### config.mk
export PLATFORM = ihp-sg13g2
export DESIGN_NAME = eth_tx_fcs_append
export DESIGN_NICKNAME = d
export VERILOG_FILES = /design/src/rtl/eth_tx_fcs_append.sv
export SDC_FILE = /design/constraint.sdc
export NUM_CORES = 1
export LEC_CHECK = 0
export BUFFER_PORTS_ARGS = -buffer_cell sg13g2_buf_2
export CAP_MARGIN = 20
export CORE_MARGIN = 30
export CORE_UTILIZATION = 45
export CTS_BUF_LIST = sg13g2_buf_16
export DETAILED_ROUTE_END_ITERATION = 10
export HOLD_SLACK_MARGIN = 0.05
export PLACE_DENSITY = 0.66
export RECOVER_POWER = 50
export REMOVE_ABC_BUFFERS = 1
export SLEW_MARGIN = 30
export SYNTH_ARGS = -nofsm -noshare
export SYNTH_HDL_FRONTEND = slang
export SYNTH_SLANG_ARGS = --single-unit
### constraint.sdc
create_clock -name i_tx_clk -period 1.3 [get_ports i_tx_clk]
set_input_delay 0.195 -clock i_tx_clk [delete_from_list [all_inputs] [get_ports i_tx_clk]]
set_output_delay 0.195 -clock i_tx_clk [all_outputs]
set_load 0.02 [all_outputs]
### src/rtl/eth_tx_fcs_append.sv
// Ethernet transmit tail stage: passes the upstream preamble/SFD/frame stream
// to the PHY with one cycle of latency, zero-pads short frames, appends the
// CRC-32 FCS (low byte first) and holds o_tx_en low for the inter-frame gap.
module eth_tx_fcs_append #(
    parameter int MIN_LEN    = 60,
    parameter int IFG_CYCLES = 12
) (
    input  logic        i_tx_clk,
    input  logic        rst_n,
    input  logic        i_tx_en,
    input  logic [7:0]  i_tx_data,
    output logic        o_ready,
    output logic        o_tx_en,
    output logic [7:0]  o_tx_data,
    output logic [31:0] o_crc32,
    output logic        o_frame_done,
    output logic        o_err
);

    localparam logic [31:0] CRC_POLY   = 32'hEDB88320;
    localparam logic [31:0] CRC_PRESET = 32'hFFFFFFFF;
    localparam logic [10:0] MIN_C      = MIN_LEN[10:0];
    localparam logic [15:0] IFG_C      = IFG_CYCLES[15:0];
    localparam logic [10:0] CNT_MAX    = 11'h7FF;

    typedef enum logic [2:0] {
        ST_IDLE     = 3'd0,
        ST_PREAMBLE = 3'd1,
        ST_DATA     = 3'd2,
        ST_PAD      = 3'd3,
        ST_FCS      = 3'd4,
        ST_IFG      = 3'd5
    } state_t;

    // Reflected CRC-32 update of one byte, LSB first.
    function automatic logic [31:0] crc32_byte(input logic [31:0] crc_in,
                                               input logic [7:0]  data);
        logic [31:0] c;
        c = crc_in;
        for (int i = 0; i < 8; i++) begin
            if ((c[0] ^ data[i]) == 1'b1) begin
                c = (c >> 1) ^ CRC_POLY;
            end else begin
                c = c >> 1;
            end
        end
        return c;
    endfunction

    state_t      r_state;
    state_t      w_state_nxt;

    logic        r_ready;
    logic        r_tx_en;
    logic [7:0]  r_tx_data;
    logic [31:0] r_crc32;
    logic        r_frame_done;
    logic        r_err;
    logic [31:0] r_crc;
    logic [10:0] r_cnt;
    logic [2:0]  r_pre_cnt;
    logic [1:0]  r_fcs_idx;
    logic [15:0] r_ifg_cnt;

    logic        w_ready_nxt;
    logic        w_tx_en_nxt;
    logic [7:0]  w_tx_data_nxt;
    logic [31:0] w_crc32_nxt;
    logic        w_frame_done_nxt;
    logic        w_err_nxt;
    logic [31:0] w_crc_nxt;
    logic [10:0] w_cnt_nxt;
    logic [2:0]  w_pre_cnt_nxt;
    logic [1:0]  w_fcs_idx_nxt;
    logic [15:0] w_ifg_cnt_nxt;

    logic [31:0] w_crc_data;
    logic [31:0] w_crc_pad;
    logic [31:0] w_fcs_first;
    logic [10:0] w_cnt_inc;
    logic [11:0] w_cnt_diff;
    logic        w_need_pad;
    logic        w_abort;
    logic        w_intrude;
    logic [7:0]  w_fcs_byte;

    assign w_crc_data  = crc32_byte(r_crc, i_tx_data);
    assign w_crc_pad   = crc32_byte(r_crc, 8'h00);
    assign w_fcs_first = ~r_crc;
    assign w_cnt_inc   = (r_cnt == CNT_MAX) ? r_cnt : (r_cnt + 11'd1);
    // Borrow out of (count - MIN_LEN) means the frame is still short.
    assign w_cnt_diff  = {1'b0, r_cnt} - {1'b0, MIN_C};
    assign w_need_pad  = w_cnt_diff[11];

    // Upstream dropped tx_en inside the 8-byte preamble/SFD.
    assign w_abort   = (r_state == ST_PREAMBLE) && !i_tx_en;
    // Upstream raised tx_en while we are busy outside the pass-through phase.
    assign w_intrude = i_tx_en && !r_ready &&
                       (r_state != ST_PREAMBLE) && (r_state != ST_DATA);
    assign w_err_nxt = w_abort || w_intrude;

    // Select the FCS byte for the 2nd..4th FCS cycles from the latched FCS.
    always_comb begin
        case (r_fcs_idx)
            2'd1:    w_fcs_byte = r_crc32[15:8];
            2'd2:    w_fcs_byte = r_crc32[23:16];
            2'd3:    w_fcs_byte = r_crc32[31:24];
            default: w_fcs_byte = r_crc32[7:0];
        endcase
    end

    // FSM state register.
    always_ff @(posedge i_tx_clk or negedge rst_n) begin
        if (!rst_n) begin
            r_state <= ST_IDLE;
        end else begin
            r_state <= w_state_nxt;
        end
    end

    // FSM next-state logic.
    always_comb begin
        w_state_nxt = r_state;
        case (r_state)
            ST_IDLE: begin
                if (i_tx_en) w_state_nxt = ST_PREAMBLE;
                else         w_state_nxt = ST_IDLE;
            end
            ST_PREAMBLE: begin
                if (!i_tx_en)                w_state_nxt = ST_IFG;
                else if (r_pre_cnt == 3'd7)  w_state_nxt = ST_DATA;
                else                         w_state_nxt = ST_PREAMBLE;
            end
            ST_DATA: begin
                if (i_tx_en)         w_state_nxt = ST_DATA;
                else if (w_need_pad) w_state_nxt = ST_PAD;
                else                 w_state_nxt = ST_FCS;
            end
            ST_PAD: begin
                if (w_need_pad) w_state_nxt = ST_PAD;
                else            w_state_nxt = ST_FCS;
            end
            ST_FCS: begin
                if (r_fcs_idx == 2'd3) w_state_nxt = ST_IFG;
                else                   w_state_nxt = ST_FCS;
            end
            ST_IFG: begin
                if (r_ifg_cnt == IFG_C) w_state_nxt = ST_IDLE;
                else                    w_state_nxt = ST_IFG;
            end
            default: w_state_nxt = ST_IDLE;
        endcase
    end

    // FSM output logic: next values of the registered PHY outputs and datapath.
    always_comb begin
        w_ready_nxt      = 1'b0;
        w_tx_en_nxt      = 1'b0;
        w_tx_data_nxt    = 8'h00;
        w_crc32_nxt      = r_crc32;
        w_frame_done_nxt = 1'b0;
        w_crc_nxt        = r_crc;
        w_cnt_nxt        = r_cnt;
        w_pre_cnt_nxt    = r_pre_cnt;
        w_fcs_idx_nxt    = r_fcs_idx;
        w_ifg_cnt_nxt    = r_ifg_cnt;
        case (r_state)
            ST_IDLE: begin
                if (i_tx_en) begin
                    w_tx_en_nxt   = 1'b1;
                    w_tx_data_nxt = i_tx_data;
                    w_cnt_nxt     = 11'd0;
                    w_pre_cnt_nxt = 3'd1;
                    w_crc_nxt     = CRC_PRESET;
                end else begin
                    w_ready_nxt   = 1'b1;
                end
            end
            ST_PREAMBLE: begin
                if (i_tx_en) begin
                    w_tx_en_nxt   = 1'b1;
                    w_tx_data_nxt = i_tx_data;
                    w_pre_cnt_nxt = r_pre_cnt + 3'd1;
                end else begin
                    w_ifg_cnt_nxt = 16'd0;
                end
            end
            ST_DATA, ST_PAD: begin
                w_tx_en_nxt = 1'b1;
                if ((r_state == ST_DATA) && i_tx_en) begin
                    w_tx_data_nxt = i_tx_data;
                    w_crc_nxt     = w_crc_data;
                    w_cnt_nxt     = w_cnt_inc;
                end else if (w_need_pad) begin
                    w_tx_data_nxt = 8'h00;
                    w_crc_nxt     = w_crc_pad;
                    w_cnt_nxt     = w_cnt_inc;
                end else begin
                    // First FCS byte leaves directly from the live CRC.
                    w_tx_data_nxt = w_fcs_first[7:0];
                    w_crc32_nxt   = w_fcs_first;
                    w_fcs_idx_nxt = 2'd1;
                end
            end
            ST_FCS: begin
                w_tx_en_nxt   = 1'b1;
                w_tx_data_nxt = w_fcs_byte;
                w_fcs_idx_nxt = r_fcs_idx + 2'd1;
                if (r_fcs_idx == 2'd3) begin
                    w_frame_done_nxt = 1'b1;
                    w_ifg_cnt_nxt    = 16'd0;
                end else begin
                    w_frame_done_nxt = 1'b0;
                end
            end
            ST_IFG: begin
                if (r_ifg_cnt == IFG_C) begin
                    w_ready_nxt = 1'b1;
                end else begin
                    w_ifg_cnt_nxt = r_ifg_cnt + 16'd1;
                end
            end
            default: begin
                w_ready_nxt = 1'b1;
            end
        endcase
    end

    // Output and datapath registers.
    always_ff @(posedge i_tx_clk or negedge rst_n) begin
        if (!rst_n) begin
            r_ready      <= 1'b1;
            r_tx_en      <= 1'b0;
            r_tx_data    <= 8'h00;
            r_crc32      <= 32'h0000_0000;
            r_frame_done <= 1'b0;
            r_err        <= 1'b0;
            r_crc        <= CRC_PRESET;
            r_cnt        <= 11'd0;
            r_pre_cnt    <= 3'd0;
            r_fcs_idx    <= 2'd0;
            r_ifg_cnt    <= 16'd0;
        end else begin
            r_ready      <= w_ready_nxt;
            r_tx_en      <= w_tx_en_nxt;
            r_tx_data    <= w_tx_data_nxt;
            r_crc32      <= w_crc32_nxt;
            r_frame_done <= w_frame_done_nxt;
            r_err        <= w_err_nxt;
            r_crc        <= w_crc_nxt;
            r_cnt        <= w_cnt_nxt;
            r_pre_cnt    <= w_pre_cnt_nxt;
            r_fcs_idx    <= w_fcs_idx_nxt;
            r_ifg_cnt    <= w_ifg_cnt_nxt;
        end
    end

    assign o_ready      = r_ready;
    assign o_tx_en      = r_tx_en;
    assign o_tx_data    = r_tx_data;
    assign o_crc32      = r_crc32;
    assign o_frame_done = r_frame_done;
    assign o_err        = r_err;

endmodule

==> results of run 1 <==
stage by stage:
step | hold slack, ns | utilization | cells
final | 0.288 | 0.540 | 821
after floorplan | 0.272 | - | 592
after detailed placement | 0.288 | 0.501 | 781
after CTS | 0.234 | 0.534 | 804
after global routing | 0.295 | 0.540 | 821
after global placement | 0.284 | 0.501 | 781
cells in the final DEF (no fill, tap or decap), types with 4 or more instances in the layout:
cell type	Yosys	final
mux2_1	27	27
and2_1	10	8
buf_8	2	6
mux4_1	8	8
nor4_1	5	4
xor2_1	34	34
nand2b_1	10	9
nand3_1	13	13
buf_1	24	123
o21ai_1	68	68
a22oi_1	32	32
dfrbpq_1	111	107
buf_2	7	70
or2_1	4	4
buf_4	10	12
nor2b_1	6	6
dfrbpq_2	0	4
nor2_1	44	41
nand2_1	41	40
a221oi_1	6	6
buf_16	2	17
xnor2_1	117	117
a21oi_1	13	12
inv_1	21	22
nand4_1	6	6
what timing repair did:
| action | 4_1_cts | 5_1_grt |
|---|---|---|
| resized for setup | 5 | 28 |
| hold buffers | 0 | 0 |
| setup buffers | 5 | 20 |
| pin swaps | 6 | 25 |
| setup endpoints to repair | 23 | 66 |
logic make-up (layout without fill, tap and decap cells):
group                     Yosys count  count (layout)  synth area share
buffers and inverters              67             250            0.0562
muxes                              35              35            0.0687
and+or+nand+nor                   152             152             0.111
xor gates and xnor gates          151             151             0.189
DFF                               111             111             0.470
AOI/OAI and AO/OA                 122             122             0.104
cell usage after synthesis (10+ instances only):
master and number:
xnor2_1 117, dfrbpq_1 111, o21ai_1 68, nor2_1 44
nand2_1 41, xor2_1 34, a22oi_1 32, mux2_1 27
buf_1 24, inv_1 21, a21oi_1 13, nand3_1 13
and2_1 10, buf_4 10, nand2b_1 10
power groups by stage:
stage | combinational, µW | clock, µW | sequential, µW
after floorplan | 1740 | 0 | 5660
after global placement | 2950 | 0 | 5500
after detailed placement | 3010 | 0 | 5520
after CTS | 3060 | 2890 | 5490
after global routing | 3420 | 3010 | 5540
final | 3160 | 2860 | 5490
per-layer routing:
| layer | track usage | vias up | part of all wire |
|---|---|---|---|
| Metal5 | 0 | - | 0 |
| Metal2 | 0.165 | 2388 | 0.51 |
| Metal3 | 0.112 | 146 | 0.45 |
| Metal1 | - | 2628 | - |
| Metal4 | 0.00144 | 0 | 0.038 |
flip-flops by register name (all words and copies together) (netlist names):
register and cells:
o_err 1, o_ready 1, r_cnt 11, o_tx_en 1, o_frame_done 1, r_state 3
r_ifg_cnt 16, o_crc32 32, o_tx_data 8, r_pre_cnt 3, r_fcs_idx 2, r_crc 32
worst register-to-register path, delay by kind of cell, from the launching register on:
kind / cells / stage delay [ns]
AO/OA/AOI/OAI: 1 / 0.11
buffers and inverters: 2 / 0.19
XOR/XNOR: 5 / 0.71
flip-flops: 1 / 0.19
worst max path at each step:
stage | endpoint | slack (ns) | cells past startpoint
3_5_place_dp | r_cnt[2] | -0.03 | 7
2_1_floorplan | o_crc32[10] | -1.11 | 3
3_3_place_gp | o_crc32[21] | 0.02 | 7
4_1_cts | r_crc[29] | -0.03 | 7
6_report | r_crc[23] | -0.03 | 8
5_1_grt | r_crc[29] | -0.1 | 7
area by class of cell:
class,instances,area (µm²),area share
clock buffers,17,771,0.0562
clock inverters,1,5.44,0.000397
inverters,21,114,0.00833
multi-input cells,460,5540,0.404
flip-flops and latches,111,5450,0.397
repair buffers,211,1840,0.134
==> flow_metrics.py, run 1 <==
metrics = {
    "route": {
        "dr_wl_metal3_um": 11200,
        "wl_metal2_um": 12600,
        "routed_wl_um": 24800,
        "firstDrtPassIters": 4,
        "postRouteAntennaNets": 0,
        "vias_per_cell": 6.29,
        "vias": 5162,
        "drc": 0,
        "drtIter0Drc": 311,
        "wl_metal4_um": 945,
        "avgRoutedWirePerCell_um": 30.2,
    },
    "sta": {
        "fmaxAchievable_ghz": 0.753,
        "rsz0062_at_grt": "yes",
        "tightest_slew_ns": 0.338,
        "slew_headroom": 0.865,
        "final-setup-viol-count": 3,
        "skew_ns": 0.00509,
        "slew_viol_final": 0,
        "hold_violations": 0,
        "finalSetupTns_ns": -0.0529,
        "layout_setup_ws_ns": -0.0272,
        "finalCritPeriodShare": 1.02,
        "drv_fanout": 1,
        "min_period_ns": 1.33,
    },
    "worst_setup_path": {
        "crit_arrival_ns": 1.41,
        "endpoint_kind": "flip-flop",
        "reg2reg_to": "r_crc[23]",
        "crit_fanout": 3,
        "cp_slowest_cell": "dfrbpq_2",
        "crit_required_ns": 1.38,
        "startpoint_type": "flip-flop",
        "path_cells": "xnor2_1 > xnor2_1 > buf_1 > buf_2 > xor2_1 > xnor2_1 > xnor2_1 > o21ai_1",
        "crit_buf_inv": 2,
        "r2r_start": "r_crc[6]",
        "cpMostUsedCell": "xnor2_1",
        "worstRegToRegCells": 8,
        "crit_start": "r_crc[6]",
        "slowest_delay_ns": 0.19,
        "rrSetupSlack_ns": -0.03,
        "cp_top_family": "XOR/XNOR gates",
        "worstSetupPathType": "reg2reg",
    },
    "power_and_ir_drop": {
        "cellInternalPower_uw": 8590,
        "pwr-share-seq": 0.477,
        "power_switching_uw": 2920,
        "power_density_nw_per_um2": 840,
        "power.share.clock": 0.249,
        "combPwrFrac": 0.274,
        "p_leak_uw": 0.814,
        "vdd_drop_max_mv": 13.6,
        "power.share.switching": 0.254,
        "power_uw": 11500,
    },
    "placement": {
        "gp_routability_congestion": 0.532,
        "dpl_cell_area_um2": 12700,
        "place_ws_ns": -0.0285,
        "hpwl_um": 19100,
        "portBuffers": 54,
    },
    "synth": {
        "syn_area_um2": 11600,
        "synth_area_leaders": "dfrbpq_1 47%, xnor2_1 15%, o21ai_1 5.3%",
        "synth_top_area_cell": "dfrbpq_1",
        "yosysTopAreaCellShare": 0.470,
        "seq_area_frac_synth": 0.470,
        "synth_ff_type": "dfrbpq_1",
        "netlist_instances": 638,
        "ys_ff_latch": 111,
        "avgSynthCellArea_um2": 18.1,
        "yosysUniqueCellTypes": 31,
        "ys_warn_count": 1,
    },
    "clock_network": {
        "cts.sinks": 111,
        "cts.path.max_buffers": 2,
        "cts-root-buf": "buf_16",
        "clk_latency_ns": 0.22,
        "numCtsBuffers": 17,
        "tritoncts": "built",
        "h-tree-depth": 4,
        "clkSlewWorstSetupHoldPaths_ns": 0.03,
    },
    "die": {
        "tapCellCount": 0,
        "fp.dieW_um": 220,
        "io_pins": 55,
        "dieArea_um2": 48500,
        "start_util": 0.456,
        "floorplan.core_area_um2": 25400,
        "dieHeight_um": 220,
        "rows": 42,
    },
    "final_layout": {
        "diodes": 0,
        "fillers": 1396,
        "final_cell_area_um2": 13700,
        "area_delta_synth_final_pct": 18.6,
        "drive_gt1_frac": 0.147,
        "fin_nets": 833,
    },
    "global_routing": {
        "grt_usage": 0.0681,
        "grt_antenna_before_repair": 0,
        "grt_pass1_vias": 5377,
        "grt.overflow.total": 0,
        "grt_max_degree": 17,
        "grt_pass1_wl_um": 37800,
    },
    "hold_path": {
        "hp-class": "in2reg",
        "min_from": "i_tx_data[5]",
        "hold_depth": 4,
        "min_to": "o_tx_data[5]",
    },
    "flow_run": {
        "drv_cap": 0,
    },
    "status": {
        "outcome": "finished with violations",
        "violations": "fanout limit, setup timing",
    },
}
(Power assumes the default switching activity.)
==> inputs of run 2 (changes only) <==
--- a/config.mk
+++ b/config.mk
@@ -9,7 +9,7 @@
 export CAP_MARGIN = 20
 export CORE_MARGIN = 30
 export CORE_UTILIZATION = 45
-export CTS_BUF_LIST = sg13g2_buf_16
+export CTS_CLUSTER_SIZE = 4
 export DETAILED_ROUTE_END_ITERATION = 10
 export HOLD_SLACK_MARGIN = 0.05
 export PLACE_DENSITY = 0.66
==> flow_metrics.py, run 2 (same netlist as run 1, synthesis figures left out) <==
metrics = {
    "power_and_ir_drop": {
        "power_density_nw_per_um2": 837,
        "power.share.clock": 0.246,
        "cellInternalPower_uw": 8540,
        "pwr-share-seq": 0.479,
        "power_switching_uw": 2920,
        "combPwrFrac": 0.275,
        "vdd_drop_max_mv": 13.5,
        "power.share.switching": 0.254,
        "p_leak_uw": 0.814,
    },
    "sta": {
        "final-setup-viol-count": 2,
        "slew_viol_final": 0,
        "layout_setup_ws_ns": -0.0265,
        "min_period_ns": 1.33,
        "tightest_slew_ns": 0.336,
        "fmaxAchievable_ghz": 0.754,
        "finalCritPeriodShare": 1.02,
        "finalSetupTns_ns": -0.0440,
        "hold_violations": 0,
        "drv_fanout": 1,
        "rsz0062_at_grt": "yes",
        "skew_ns": 0.00645,
        "slew_headroom": 0.866,
    },
    "worst_setup_path": {
        "rrSetupSlack_ns": -0.03,
        "crit_fanout": 3,
        "crit_arrival_ns": 1.49,
        "endpoint_kind": "flip-flop",
        "startpoint_type": "flip-flop",
        "crit_required_ns": 1.47,
        "path_cells": "xnor2_1 > xnor2_1 > buf_1 > buf_2 > xor2_1 > xnor2_1 > xnor2_1 > o21ai_1",
        "cpMostUsedCell": "xnor2_1",
        "cp_slowest_cell": "dfrbpq_2",
        "worstRegToRegCells": 8,
        "slowest_delay_ns": 0.19,
        "worstSetupPathType": "reg2reg",
    },
    "global_routing": {
        "grt_antenna_before_repair": 0,
        "grt_pass1_wl_um": 37800,
        "grt.overflow.total": 0,
        "grt_pass1_vias": 5373,
        "grt_usage": 0.0680,
        "grt_max_degree": 17,
    },
    "clock_network": {
        "tritoncts": "built",
        "ctsHoldBuffers": 0,
        "clkSlewWorstSetupHoldPaths_ns": 0.03,
        "numCtsBuffers": 17,
        "cts.sinks": 111,
        "cts-root-buf": "buf_8",
        "cts.path.max_buffers": 2,
        "h-tree-depth": 4,
        "clk_latency_ns": 0.30,
    },
    "hold_path": {
        "hp-class": "in2reg",
        "hold_depth": 4,
    },
    "final_layout": {
        "final_cell_mix": "124 x buf_1, 117 x xnor2_1, 107 x dfrbpq_1",
        "fin_nets": 833,
        "drive_gt1_frac": 0.146,
        "final_cell_area_um2": 13700,
        "final_common_cell": "buf_1",
        "area_delta_synth_final_pct": 18.4,
        "final_util": 0.540,
        "regArea_um2": 5450,
        "multi_input_area_um2": 5540,
        "fillers": 1403,
        "fin_cells": 821,
        "diodes": 0,
    },
    "die": {
        "dieArea_um2": 48500,
        "fp.dieW_um": 220,
        "rows": 42,
        "start_util": 0.456,
        "floorplan.core_area_um2": 25400,
        "dieHeight_um": 220,
        "io_pins": 55,
        "tapCellCount": 0,
    },
    "placement": {
        "place_ws_ns": -0.0285,
        "placedCellCount": 781,
        "gp_routability_congestion": 0.532,
        "portBuffers": 54,
        "hpwl_um": 19100,
        "dpl_cell_area_um2": 12700,
    },
    "route": {
        "drtIter0Drc": 286,
        "firstDrtPassIters": 4,
        "routed_wl_um": 24800,
        "dr_wl_metal3_um": 11200,
        "vias_per_cell": 6.37,
        "avgRoutedWirePerCell_um": 30.2,
        "wl_metal4_um": 1060,
        "drc": 0,
        "wl_metal2_um": 12500,
        "vias": 5228,
        "postRouteAntennaNets": 0,
    },
    "flow_run": {
        "drv_cap": 0,
    },
    "status": {
        "violations": "fanout limit, setup timing",
        "outcome": "finished with violations",
    },
}
run 2: cell count changes in the layout (fill, tap and decap cells not counted):
| cell | change |
|---|---|
| buf_16 | -1 |
| buf_2 | -1 |
| buf_8 | +1 |
| buf_1 | +1 |
run 2: routing by layer:
layer,track usage,vias up,share of wire
Metal4,0.00135,0,0.043
Metal5,0,-,0
Metal3,0.111,173,0.45
Metal2,0.165,2427,0.50
Metal1,-,2628,-
run 2: area by class of cell:
| class | count | area share |
|---|---|---|
| sequential | 111 | 0.398 |
| clock inverter | 1 | 0.000398 |
| clock buffer | 17 | 0.0547 |
| multi-input combinational | 460 | 0.404 |
| timing repair buffer | 211 | 0.135 |
| inverter | 21 | 0.00835 |
run 2: path summary, 6_finish.rpt:
kind | from | to
max in group asynchronous | rst_n | r_crc[15]
min in group asynchronous | rst_n | o_crc32[21]
worst min register to register | o_crc32[4] | o_crc32[4]
worst min-delay path | i_tx_data[5] | o_tx_data[5]
worst max-delay path | r_crc[6] | r_crc[23]
worst max register to register | r_crc[6] | r_crc[23]
run 2: power by group through the flow:
stage	clock network, µW	registers, µW	logic (µW)
global placement	0	5500	2950
finish	2820	5490	3150
floorplan	0	5660	1740
CTS	2860	5490	3050
global route	2970	5530	3420
detailed placement	0	5520	3010
run 2: what timing repair did:
action | in CTS | in global routing
setup buffers | 5 | 20
gates resized for setup | 3 | 30
pin swaps | 5 | 25
setup endpoints to repair | 27 | 62
hold endpoints to repair | 0 | 0
gates cloned | 0 | 0
run 2: worst max-delay path: cells and delay by family, from the launching register on:
kind / cells / cell delay [ns]
flip-flops: 1 / 0.19
XOR/XNOR: 5 / 0.70
buffers and inverters: 2 / 0.19
AO/OA/AOI/OAI: 1 / 0.11
run 2: per-stage QoR:
stage	hold WS (ns)	total power, µW
final	0.204	11500
after global routing	0.216	11900
after detailed placement	0.288	8530
after global placement	0.284	8450
after CTS	0.151	11400
after floorplan	0.272	7400
==> inputs of run 3 (changes only) <==
--- a/config.mk
+++ b/config.mk
@@ -7,7 +7,7 @@
 export LEC_CHECK = 0
 export BUFFER_PORTS_ARGS = -buffer_cell sg13g2_buf_2
 export CAP_MARGIN = 20
-export CORE_MARGIN = 30
+export CORE_MARGIN = 20
 export CORE_UTILIZATION = 45
 export CTS_CLUSTER_SIZE = 4
 export DETAILED_ROUTE_END_ITERATION = 10
==> constraint.sdc (replaced) <==
create_clock -name i_tx_clk -period 1.3 [get_ports i_tx_clk]
set_input_delay 0.26 -clock i_tx_clk [delete_from_list [all_inputs] [get_ports i_tx_clk]]
set_output_delay 0.26 -clock i_tx_clk [all_outputs]
set_load 0.02 [all_outputs]
==> flow_metrics.py, run 3 (same netlist as run 1, synthesis figures left out) <==
metrics = {
    "sta": {
        "skew_ns": 0.00959,
        "drv_fanout": 1,
        "slew_headroom": 0.885,
        "finalSetupTns_ns": 0,
        "layout_setup_ws_ns": 0.00619,
        "tightest_slew_ns": 0.288,
        "hold_violations": 0,
        "min_period_ns": 1.29,
        "final-setup-viol-count": 0,
        "slew_viol_final": 0,
        "fmaxAchievable_ghz": 0.773,
        "finalCritPeriodShare": 0.995,
        "rsz0062_at_grt": "yes",
    },
    "placement": {
        "gp_routability_congestion": 0.490,
        "place_ws_ns": -0.0928,
        "hpwl_um": 18400,
        "portBuffers": 54,
    },
    "clock_network": {
        "h-tree-depth": 4,
        "numCtsBuffers": 17,
        "cts-root-buf": "buf_8",
        "tritoncts": "built",
        "clkSlewWorstSetupHoldPaths_ns": 0.03,
        "cts.path.max_buffers": 2,
        "clk_latency_ns": 0.31,
        "cts.sinks": 111,
    },
    "global_routing": {
        "grt_max_degree": 17,
        "grt_usage": 0.0812,
        "grt_pass1_vias": 5305,
        "grt_antenna_before_repair": 0,
        "grt.overflow.total": 0,
        "grt_pass1_wl_um": 36600,
    },
    "die": {
        "floorplan.core_area_um2": 24800,
        "io_pins": 55,
        "dieHeight_um": 200,
        "dieArea_um2": 40100,
        "rows": 41,
        "tapCellCount": 0,
        "fp.dieW_um": 200,
        "start_util": 0.467,
    },
    "route": {
        "vias_per_cell": 6.18,
        "avgRoutedWirePerCell_um": 28.9,
        "wl_metal4_um": 977,
        "firstDrtPassIters": 4,
        "drtIter0Drc": 247,
        "vias": 5114,
        "wl_metal2_um": 12000,
        "drc": 0,
        "routed_wl_um": 24000,
        "dr_wl_metal3_um": 11000,
        "postRouteAntennaNets": 0,
    },
    "worst_setup_path": {
        "endpoint_kind": "flip-flop",
        "cp_slowest_cell": "nand4_1",
        "path_cells": "buf_2 > nand4_1 > nor2_2 > nand4_1 > buf_2 > buf_1 > buf_1 > nand3_1 > a21o_1",
        "slowest_delay_ns": 0.22,
        "crit_fanout": 5,
        "startpoint_type": "flip-flop",
        "crit_required_ns": 1.48,
        "crit_arrival_ns": 1.48,
        "worstSetupPathType": "reg2reg",
    },
    "final_layout": {
        "final_cell_mix": "133 x buf_1, 117 x xnor2_1, 102 x dfrbpq_1",
        "drive_gt1_frac": 0.140,
        "area_delta_synth_final_pct": 18.1,
        "diodes": 0,
        "final_common_cell": "buf_1",
        "fin_nets": 840,
    },
    "power_and_ir_drop": {
        "p_leak_uw": 0.782,
        "power_density_nw_per_um2": 834,
        "vdd_drop_max_mv": 32.5,
    },
    "status": {
        "outcome": "finished with violations",
        "violations": "fanout limit",
    },
    "flow_run": {
        "drv_cap": 0,
    },
    "hold_path": {
        "hp-class": "in2reg",
    },
}
run 3: cell count changes in the layout (fill, tap and decap cells not counted), sizes merged:
cell  delta
buf      +7
run 3: power by group:
part / total (µW) / switching [µW] / internal [µW]
Sequential: 5480 / 228 / 5250
Combinational: 3100 / 1670 / 1430
Clock: 2810 / 967 / 1850
run 3: worst paths after layout:
kind	depth (start not counted)	slack (ns)	end	startpoint
worst max-delay path	9	0.006	r_cnt[8]	r_cnt[6]
worst min-delay path	3	0.21	o_tx_data[5]	i_tx_data[5]
worst min register to register	2	0.30	o_crc32[12]	o_crc32[12]
min in group asynchronous	2	0.47	o_crc32[21]	rst_n
max in group asynchronous	4	0.26	r_crc[26]	rst_n
worst max register to register	9	0.006	r_cnt[8]	r_cnt[6]
run 3: routing by layer:
metal	share of wire	vias up	GRT usage
Metal4	0.041	0	0.00123
Metal3	0.46	132	0.135
Metal1	-	2645	-
Metal5	0	-	0
Metal2	0.50	2337	0.195
run 3: cell type report:
class,instances,area (µm²)
multi-input combinational,460,5490
sequential,111,5450
clock buffer,17,749
timing repair buffer,218,1850
fill,1350,11100
clock inverter,1,5.44
inverter,21,114
run 3: metrics by stage:
stage / instances / utilization / power [µW] / cell area [µm²] / hold slack, ns
after floorplan: 592 / - / 7400 / 11000 / 0.272
after global placement: 783 / 0.514 / 8430 / 12700 / 0.284
after detailed placement: 783 / 0.514 / 8500 / 12700 / 0.289
after CTS: 813 / 0.548 / 11400 / 13600 / 0.184
after global routing: 828 / 0.552 / 11900 / 13700 / 0.202
final: 828 / 0.552 / 11400 / 13700 / 0.212
run 3: what timing repair did:
action | CTS | global route
gates cloned | 0 | 0
setup endpoints to repair | 10 | 42
pin swaps | 9 | 28
setup buffers | 12 | 17
gates resized for setup | 2 | 25
hold buffers | 0 | 0
run 3: critical path, delay by kind of cell, from the launching register on:
| kind | cells | cell delay, ns |
|---|---|---|
| AOI/OAI and AO/OA | 1 | 0.12 |
| buffers and inverters | 4 | 0.36 |
| DFF | 1 | 0.18 |
| and+or+nand+nor | 4 | 0.51 |
